**src/rtl/fifo_rd_drain.sv**
```systemverilog
// Read-domain drain for the async FIFO: pops one word at a time, presents it to a
// busy-signalling serial consumer, retries on acknowledge timeout and counts delivered words.
module fifo_rd_drain #(
   parameter int DATA_WIDTH  = 8,
   parameter int ACK_TIMEOUT = 16,
   parameter int CNT_WIDTH   = 8
) (
   input  logic                  CLK,
   input  logic                  RST,
   input  logic                  EN,
   input  logic                  EMPTY,
   input  logic [DATA_WIDTH-1:0] RD_DATA,
   output logic                  R_INC,
   input  logic                  BUSY,
   output logic [DATA_WIDTH-1:0] OUT_DATA,
   output logic                  OUT_VALID,
   output logic                  ACK_ERR,
   output logic [CNT_WIDTH-1:0]  WORD_CNT
);

   localparam logic [7:0] TMO_LAST = 8'(ACK_TIMEOUT - 1);

   typedef enum logic [1:0] {
      IDLE      = 2'd0,
      PRESENT   = 2'd1,
      WAIT_ACK  = 2'd2,
      WAIT_DONE = 2'd3
   } state_t;

   state_t                  state_q, state_d;
   logic                    r_inc_q, r_inc_d;
   logic                    out_valid_q, out_valid_d;
   logic [DATA_WIDTH-1:0]   out_data_q, out_data_d;
   logic                    ack_err_q, ack_err_d;
   logic [CNT_WIDTH-1:0]    word_cnt_q, word_cnt_d;
   logic [7:0]              tmo_q, tmo_d;

   always_ff @(posedge CLK) begin
      if (RST) begin
         state_q     <= IDLE;
         r_inc_q     <= 1'b0;
         out_valid_q <= 1'b0;
         out_data_q  <= '0;
         ack_err_q   <= 1'b0;
         word_cnt_q  <= '0;
         tmo_q       <= '0;
      end else begin
         state_q     <= state_d;
         r_inc_q     <= r_inc_d;
         out_valid_q <= out_valid_d;
         out_data_q  <= out_data_d;
         ack_err_q   <= ack_err_d;
         word_cnt_q  <= word_cnt_d;
         tmo_q       <= tmo_d;
      end
   end

   always_comb begin
      state_d     = state_q;
      r_inc_d     = 1'b0;
      out_valid_d = 1'b0;
      out_data_d  = out_data_q;
      ack_err_d   = ack_err_q;
      word_cnt_d  = word_cnt_q;
      tmo_d       = tmo_q;
      case (state_q)
         IDLE: begin
            if (EN && !EMPTY) begin
               out_data_d  = RD_DATA;
               r_inc_d     = 1'b1;
               out_valid_d = 1'b1;
               state_d     = PRESENT;
            end
         end
         PRESENT: begin
            tmo_d   = '0;
            state_d = WAIT_ACK;
         end
         WAIT_ACK: begin
            // BUSY wins over expiry; a retry re-presents the held word without popping.
            if (BUSY) begin
               state_d = WAIT_DONE;
            end else if (tmo_q == TMO_LAST) begin
               ack_err_d   = 1'b1;
               out_valid_d = 1'b1;
               state_d     = PRESENT;
            end else begin
               tmo_d = tmo_q + 8'd1;
            end
         end
         WAIT_DONE: begin
            if (!BUSY) begin
               word_cnt_d = word_cnt_q + CNT_WIDTH'(1);
               state_d    = IDLE;
            end
         end
         default: state_d = IDLE;
      endcase
   end

   assign R_INC     = r_inc_q;
   assign OUT_VALID = out_valid_q;
   assign OUT_DATA  = out_data_q;
   assign ACK_ERR   = ack_err_q;
   assign WORD_CNT  = word_cnt_q;

endmodule

```
**config.mk**
```make
export PLATFORM = ihp-sg13g2
export DESIGN_NAME = fifo_rd_drain
export DESIGN_NICKNAME = d
export VERILOG_FILES = /design/src/rtl/fifo_rd_drain.sv
export SDC_FILE = /design/constraint.sdc
export NUM_CORES = 1
export LEC_CHECK = 0
export ABC_AREA = 1
export ABC_CLOCK_PERIOD_IN_PS = 1100
export BUFFER_PORTS_ARGS = -buffer_cell sg13g2_buf_4
export CAP_MARGIN = 20
export CORE_ASPECT_RATIO = 0.9
export CORE_UTILIZATION = 54
export DETAILED_ROUTE_END_ITERATION = 10
export PLACE_DENSITY = 0.84
export SYNTH_ARGS = -nofsm -noshare
export SYNTH_HDL_FRONTEND = slang
export SYNTH_SLANG_ARGS = --single-unit
```
**constraint.sdc**
```tcl
create_clock -name CLK -period 1.1 [get_ports CLK]
set_input_delay 0.22 -clock CLK [delete_from_list [all_inputs] [get_ports CLK]]
set_output_delay 0.22 -clock CLK [all_outputs]
set_load 0.05 [all_outputs]
```
==> run metrics, run 1 <==
RSZ-0062 raised after global routing=yes; R2R cell count=7; most common cell after layout, fill and taps aside=buf_4; Netlist cell types=21; nets=258; first-pass GRT wire length=7768 um; R2R Path Start=state_q[0]$_SDFFE_PP0P_; CP max FO=4; fin util=79.07%; Clock Skew=approximately 4.0 ps; die area=0.01066 mm2; wire length on Metal2=2799 um; Inst Count DP=226; final WL=4978 um; Metal4 WL post-DR=227 um; crit-path cells=nand2_2 > nor2_2 > nand3_1 > nor3_2 > nand2_2 > nand2b_2 > nor2b_2; mapped cell area=0.002511 mm2; clk buf depth=2; # IOs=32; gpl congestion=between 0.4 and 0.5; total CTS buffers=9; syn avg cell area=roughly 15 um2; Worst path slowest cell=dfrbpq_2; worst slew pin tran=250.8 ps; Critical Path End Type=register; Mapped Cells=about 160; # hold bufs at CTS=0; Layout Cells excl Fill=246; total power density per cell area=704.2 mW/mm2; Startpoint Class=register; Iter 0 DRT Violations=67; highest routed layer=Metal4; largest net degree at the start of global routing=9; post-route antenna net violation count=0; Hold Path Depth=2; Die X=106.9 um; core area=0.004326 mm2; fin. max-slew vios=0; final worst path period share=93.98%; clock sinks=29; hpwl dp=3759 um; max-fanout violation count=0; worst hold endpoint=state_q[0]$_SDFFE_PP0P_; placed inst area=0.003184 mm2; Final setup viols=0; gr ovfl total=0; Seq cells post-synth=29; wire per inst=20.24 um; Worst Hold Slack=around 160 ps; Initial Util=about 58%; register area share after synthesis=56.58%; CTS tree=done; vias per inst=5.130; GRT Resource Usage Total=slightly above 7%; Die Y=99.70 um; well tap count=0; largest area contributor in the netlist=dfrbpq_1; Crit path required time=1200 ps; Metal3 wire len=1951 um; Worst-Skew Late Latency=approximately 220 ps; most frequent cells in the layout=buf_4, tiehi, inv_1; Pre-Repair DR Iteration Count=4; top cell type's share of synthesized area=56.58%; row count=16; LEAKAGE=0.07784 uW; Tmin final=1034 ps; max-cap viol count=0; initial antenna violation count=0; CP arrival=1130 ps; CP max stage delay=about 210 ps; H-tree levels=3; critical path type=register to register; post-route cell area=0.003420 mm2; Hold WC Path Type=input port to register; port bufs=31; hold_sp=RST; Final Hold Fails=0; Rel. slew slack=90.00%; via count=approximately 1,300; crit-path most repeated cell=nand2_2; Root Driver=buf_4; Layout area overhead=36.20%; fmax=967.3 MHz; drt drc=0; Synth warnings=1; Worst VDD drop=0.01330 V; Worst-path clk slew=30 ps; Diodes inserted=0; RR Endpoint=WORD_CNT[7]$_SDFFE_PP0P_; top cells by area, synth=dfrbpq_1, a21oi_1, nand2_1; number of global-route vias before repair=1,238; share of cells above drive strength 1=roughly a quarter; status=complete, no violations; R2R Setup Slk=70 ps
-- logic make-up after synthesis --
logic type             after synthesis  share of synthesized area (%)
AND/OR/NAND/NOR                     74                          25.22
AO/OA/AOI/OAI                       30                          10.84
flip-flops                          29                          56.58
buffers and inverters               30                          7.081
other                                1                         0.2890
-- synth_stat cells, drive strengths merged --
| library cell | instances |
|---|---|
| nand2b | 2 |
| nand3b | 1 |
| tiehi | 1 |
| nor3 | 9 |
| a21oi | 20 |
| nand2 | 27 |
| inv | 26 |
| nor2 | 23 |
| buf | 4 |
| and2 | 1 |
| nand3 | 5 |
| dfrbpq | 29 |
| o21ai | 10 |
| nor2b | 6 |
-- worst max-delay path, delay by kind of cell, from the launching register on --
family	cells	cell delay (ps)
simple gates	7	720
flops	1	210
-- flip-flops by register name, summed over array words and instances (netlist names) --
signal / cells
OUT_DATA: 8
WORD_CNT: 8
tmo_q: 8
state_q: 2
ACK_ERR: 1
OUT_VALID: 1
R_INC: 1
-- through the flow --
step                worst slack (ps)  power (uW)  setup TNS [ps]
floorplan                      10.78        1721               0
global placement               97.20        1817               0
detailed placement             29.30        1836               0
CTS                            15.61        2396               0
global route                  -9.123        2515          -9.123
finish                         66.18        2408               0
-- power by group --
part / internal (uW) / total, uW / switching [uW]
Clock: 306 / 558 / 252
Combinational: 118 / 316 / 199
Sequential: 1510 / 1530 / 27.8
Total: 1930 / 2410 / 478
-- final cells by class --
class	instances	area, um2
inverter	26	147.0
multi-input combinational	104	927.2
timing repair buffer	46	558.8
sequential	29	1430
clock inverter	3	16.33
fill	186	905.4
tie	29	210.5
clock buffer	9	130.6
-- worst max-delay path by stage --
stage / slack, ps / from / endpoint / cells past startpoint
2_1_floorplan: 10 / WORD_CNT[0]$_SDFFE_PP0P_ / WORD_CNT[7]$_SDFFE_PP0P_ / 7
3_3_place_gp: 100 / state_q[0]$_SDFFE_PP0P_ / tmo_q[3]$_SDFFE_PP0P_ / 9
3_5_place_dp: 30 / state_q[0]$_SDFFE_PP0P_ / tmo_q[3]$_SDFFE_PP0P_ / 9
4_1_cts: 20 / state_q[0]$_SDFFE_PP0P_ / tmo_q[3]$_SDFFE_PP0P_ / 9
5_1_grt: -9 / state_q[0]$_SDFFE_PP0P_ / WORD_CNT[6]$_SDFFE_PP0P_ / 6
6_report: 70 / state_q[0]$_SDFFE_PP0P_ / WORD_CNT[7]$_SDFFE_PP0P_ / 7
-- per-layer routing --
metal   track usage [%]  vias to the layer above
Metal5                0                        -
Metal4                0                        0
Metal3            10.33                       46
Metal2            18.98                      544
Metal1                -                      672
-- what timing repair did --
item	CTS	global route
resized for setup	0	10
setup buffers	0	8
endpoints found under the setup margin	0	10
Note: power is estimated with default switching activity, not from simulation.
==> run 2: changes to the inputs <==
Settings changed: RECOVER_POWER set to 25.
==> run 2 against run 1 <==
Net effect: die area stayed put; routed wire length is 0.40% lower; clock power hardly changed; global-route usage stayed put; non-clock buffer count stayed put; hold slack worse by 3.1 ps; combinational power is 6.6% lower; first-iteration DRC count is 9.0% lower; via count is 2.7% lower; sequential cell count stayed put; worst setup slack better by 10 ps; critical path type unchanged.
==> run metrics, run 2 (synthesized netlist as in run 1, its figures left out) <==
status=complete, no violations; setup TNS=0 ps; Critical Path End Type=register; Root Driver=buf_4; Clock Power Share=23.4%; hold_sp=RST; Initial Util=58.05%; gr ovfl total=0; drt drc=0; clock sinks=29; grt Metal3 use=10.33%; Internal=between 1500 and 2000 uW; Iter 0 DRT Violations=61; Metal4 global-route usage=0%; max-fanout violation count=0; final worst-path setup slack=~77 ps; worst hold endpoint=state_q[0]$_SDFFE_PP0P_; placed inst area=0.003184 mm2; total CTS buffers=9; fmax=977.2 MHz; Final Hold Fails=0; total power density per cell area=712.7 mW/mm2; Worst VDD drop=0.01334 V; worst slew pin tran=252.1 ps; Clock Skew=4.036 ps; Diodes inserted=0; Rel. slew slack=89.95%; post-route antenna net violation count=0; fin. max-slew vios=0; GR Util Metal2=18.98%; Layout area overhead=33.31%; combinational share of power=approximately an eighth; worst slack at placement=29.30 ps; Worst-path clk slew=40 ps; Reg power frac=64.2%; Worst Hold Slack=~150 ps; # IOs=32; LEAKAGE=0.07959 uW; port bufs=31; Hold Path Depth=2; nets=258; fin util=77.39%; CTS tree=done; final WL=4958 um; most frequent cells in the layout=buf_4, tiehi, inv_1; clk buf depth=2; share of cells above drive strength 1=around 22%; first-pass GRT wire length=slightly below 8000 um; CP arrival=1120 ps; max-cap viol count=0; wire per inst=20.15 um; post-route cell area=0.003348 mm2; GRT Resource Usage Total=7.053%; Die X=106.9 um; Final setup viols=0; Worst-Skew Late Latency=220 ps; RSZ-0062 raised after global routing=yes; Die Y=99.70 um; most common cell after layout, fill and taps aside=buf_4; R2R Setup Slk=80 ps; Tmin final=1023 ps; Hold WC Path Type=input port to register; R2R Path Start=state_q[0]$_SDFFE_PP0P_; Pre-Repair DR Iteration Count=4; number of global-route vias before repair=about 1,200; final worst path period share=93.03%; via count=1,228; R2R cell count=7; switching share of total power=19.96%; Crit path required time=between 1000 and 1500 ps; Psw=476.2 uW; RR Endpoint=WORD_CNT[7]$_SDFFE_PP0P_; register area=0.001430 mm2; hpwl dp=3759 um; critical path type=register to register; multi-input combinational cell area=roughly 900 um2; gpl congestion=0.4916; GR peak layer=Metal2; H-tree levels=3; die area=roughly 0.011 mm2; initial antenna violation count=0; largest net degree at the start of global routing=9; well tap count=0; Startpoint Class=register; FILL cells=194; CP max FO=4; core area=0.004326 mm2; vias per inst=4.992; row count=16
## run 2: per-stage QoR
| step | total power (uW) | cells |
|---|---|---|
| after CTS | 2396 | 238 |
| after global routing | 2492 | 246 |
| after detailed placement | 1836 | 226 |
| after global placement | 1817 | 226 |
| after floorplan | 1721 | 192 |
| final | 2386 | 246 |
## run 2: cell type report
type | count | share of cell area [%]
Timing Repair Buffer | 46 | 14.53
Clock buffer | 9 | 3.902
Sequential cell | 29 | 42.71
Multi-Input combinational cell | 104 | 27.70
Inverter | 26 | 4.390
Clock inverter | 3 | 0.4878
Tie cell | 29 | 6.287
## run 2: repair_timing
item                       CTS  global route
setup endpoints to repair    0            10
setup buffers                0             8
gates resized for setup      0            10
hold buffers                 0             0
## run 2: per-layer routing
layer / vias to the layer above / wire, um / part of all wire (%)
Metal2: 516 / 2841 / 57
Metal1: 671 / - / -
Metal3: 41 / 1891 / 38
Metal4: 0 / 225 / 4.5
Metal5: - / 0 / 0
## run 2: worst max-delay path, cell delays in order (launching register included)
cell and delay (ps):
dfrbpq_2 210, nand2_2 70, nor2_2 80, nand3_1 150, nor3_2 180, nand2_2 90
nand2b_2 40, nor2b_2 90
## run 2: how the worst max path moves through the flow
| stage | from | endpoint | slack (ps) |
|---|---|---|---|
| floorplan | WORD_CNT[0]$_SDFFE_PP0P_ | WORD_CNT[7]$_SDFFE_PP0P_ | 10 |
| finish | state_q[0]$_SDFFE_PP0P_ | WORD_CNT[7]$_SDFFE_PP0P_ | 80 |
| CTS | state_q[0]$_SDFFE_PP0P_ | tmo_q[3]$_SDFFE_PP0P_ | 20 |
| detailed placement | state_q[0]$_SDFFE_PP0P_ | tmo_q[3]$_SDFFE_PP0P_ | 30 |
| global route | state_q[0]$_SDFFE_PP0P_ | WORD_CNT[6]$_SDFFE_PP0P_ | -9 |
| global placement | state_q[0]$_SDFFE_PP0P_ | tmo_q[3]$_SDFFE_PP0P_ | 100 |
## run 2: power by group through the flow
stage | clock network [uW] | registers [uW] | logic (uW)
after floorplan | 0 | 1600 | 121
after CTS | 574 | 1530 | 292
after global routing | 630 | 1530 | 328
after detailed placement | 0 | 1540 | 291
final | 559 | 1530 | 295
after global placement | 0 | 1540 | 277
==> run 3: changes to the inputs <==
Settings changed: CORE_UTILIZATION 54 to 45, PLACE_DENSITY 0.84 to 0.72, TNS_END_PERCENT set to 20.
==> run 3 against run 2 <==
Net effect: clock power is 0.9% lower; power grew 0.31%; register-to-register slack worse by 20 ps; count of clock-buffer cells in the layout unchanged; hold slack better by 10 ps; critical path depth is the same; utilization fell by 13 points; sequential cell count unchanged; critical path type unchanged; critical endpoint unchanged; largest power group unchanged.
==> run metrics, run 3 (synthesized netlist as in run 1, its figures left out) <==
status=complete, no violations; drt drc=0; gpl congestion=roughly 0.48; Pre-Repair DR Iteration Count=4; CP max stage delay=between 200 and 250 ps; R2R Path Start=state_q[1]$_SDFFE_PP0P_; Worst path slowest cell=dfrbpq_2; combinational share of power=12.9%; fin. max-slew vios=0; setup TNS=0 ps; clk buf depth=2; RR Endpoint=WORD_CNT[7]$_SDFFE_PP0P_; Startpoint Class=register; RSZ-0062 raised after global routing=yes; largest net degree at the start of global routing=9; Diodes inserted=0; GRT Resource Usage Total=5.511%; Layout area overhead=35.62%; final worst-path setup slack=58.02 ps; CP max FO=5; Internal=between 1500 and 2000 uW; fmax=around 960 MHz; nets=257; LEAKAGE=0.1388 uW; Root Driver=buf_4; Worst-path clk slew=40 ps; first-pass GRT wire length=7135 um; Final setup viols=0; via count=1,189; Worst-Skew Late Latency=210 ps; final WL=4385 um; row count=18; crit-path most repeated cell=nand3_1; H-tree levels=3; share of cells above drive strength 1=24.49%; max-cap viol count=0; Iter 0 DRT Violations=55; worst hold endpoint=tmo_q[2]$_SDFFE_PP0P_; Metal4 WL post-DR=107 um; # IOs=32; wire length on Metal2=between 2000 and 2500 um; vias per inst=4.853; Crit path required time=1200 ps; wire per inst=between 15 and 20 um; Hold Path Depth=2; Tmin final=1042 ps; critical path type=register to register; max-fanout violation count=0; Initial Util=47.17%; # hold bufs at CTS=0; Psw=about 460 uW; Final Hold Fails=0; Metal3 wire len=1828 um; port bufs=31; CP arrival=1140 ps; R2R Setup Slk=approximately 58 ps; Clock Skew=4.653 ps; Worst VDD drop=0.005211 V; post-route antenna net violation count=0; clock sinks=29; gr ovfl total=0; R2R cell count=7; Hold WC Path Type=input port to register; worst slew pin tran=about 250 ps; CTS tree=done; final worst path period share=a little over nine tenths; switching share of total power=19.42%; crit-path cells=nand2_2 > nor2_2 > nand3_1 > nor3_2 > nand3_1 > nand2_1 > nor2b_2; most frequent cells in the layout=buf_4, tiehi, inv_1; well tap count=0; initial antenna violation count=0; core area=0.005323 mm2; highest routed layer=Metal4; Critical Path End Type=register; number of global-route vias before repair=approximately 1,200; total power density per cell area=~700 mW/mm2; die area=0.01204 mm2; most common cell after layout, fill and taps aside=buf_4; hold_sp=RST; Die X=113.7 um; total CTS buffers=9; Clock Power Share=23.1%; worst slack at placement=54.57 ps; Reg power frac=64.0%; Die Y=around 110 um; Rel. slew slack=around 90%; hpwl dp=3424 um; FILL cells=280
-- run 3: changes by cell type in the layout (fill, tap and decap cells not counted) --
cell,before,now
buf_1,25,13
dfrbpq_2,5,2
dfrbpq_1,24,27
buf_4,30,40
nor2_2,5,4
nor2_1,18,19
buf_2,0,1
-- run 3: final cells by class --
class / count / area, um2 / area share (%)
tie: 29 / 210.5 / 6.180
multi-input combinational: 104 / 923.5 / 27.12
sequential: 29 / 1424 / 41.82
clock buffer: 9 / 130.6 / 3.836
timing repair buffer: 45 / 553.4 / 16.25
clock inverter: 3 / 16.33 / 0.4795
inverter: 26 / 147.0 / 4.315
-- run 3: metrics by stage --
stage	hold WS (ps)	std cells	util [%]	instance area, um2	total power (uW)
after floorplan	271.0	192	-	2714	1721
after global placement	279.9	225	59.71	3179	1822
after detailed placement	284.0	225	59.71	3179	1831
after CTS	161.7	237	62.47	3326	2391
after global routing	148.4	245	63.97	3406	2500
final	162.6	245	63.97	3406	2393
-- run 3: repair_timing --
action	CTS	global route
setup endpoints to repair	0	7
resized for setup	0	6
setup buffers	0	8
-- run 3: worst max path at each step --
stage | from | end | slack [ps]
2_1_floorplan | WORD_CNT[0]$_SDFFE_PP0P_ | WORD_CNT[7]$_SDFFE_PP0P_ | 10
3_3_place_gp | EN | OUT_DATA[2]$_SDFFE_PP0P_ | 90
3_5_place_dp | EN | OUT_DATA[2]$_SDFFE_PP0P_ | 50
4_1_cts | state_q[0]$_SDFFE_PP0P_ | WORD_CNT[7]$_SDFFE_PP0P_ | 40
5_1_grt | tmo_q[0]$_SDFFE_PP0P_ | tmo_q[4]$_SDFFE_PP0P_ | -20
6_report | state_q[1]$_SDFFE_PP0P_ | WORD_CNT[7]$_SDFFE_PP0P_ | 60
-- run 3: layer usage --
layer | up-vias | GRT usage [%]
Metal2 | 500 | 14.12
Metal4 | 0 | 0
Metal5 | - | 0
Metal1 | 673 | -
Metal3 | 16 | 8.569
-- run 3: power by group through the flow --
stage               Clock, uW  Sequential [uW]  Combinational (uW)
finish                    554             1530                 308
global route              631             1530                 335
CTS                       575             1530                 287
global placement            0             1540                 280
detailed placement          0             1540                 286
floorplan                   0             1600                 121
-- run 3: worst max-delay path, delay by kind of cell, from the launching register on --
family           cells  cell delay (ps)
and+or+nand+nor      7              730
DFF                  1              210
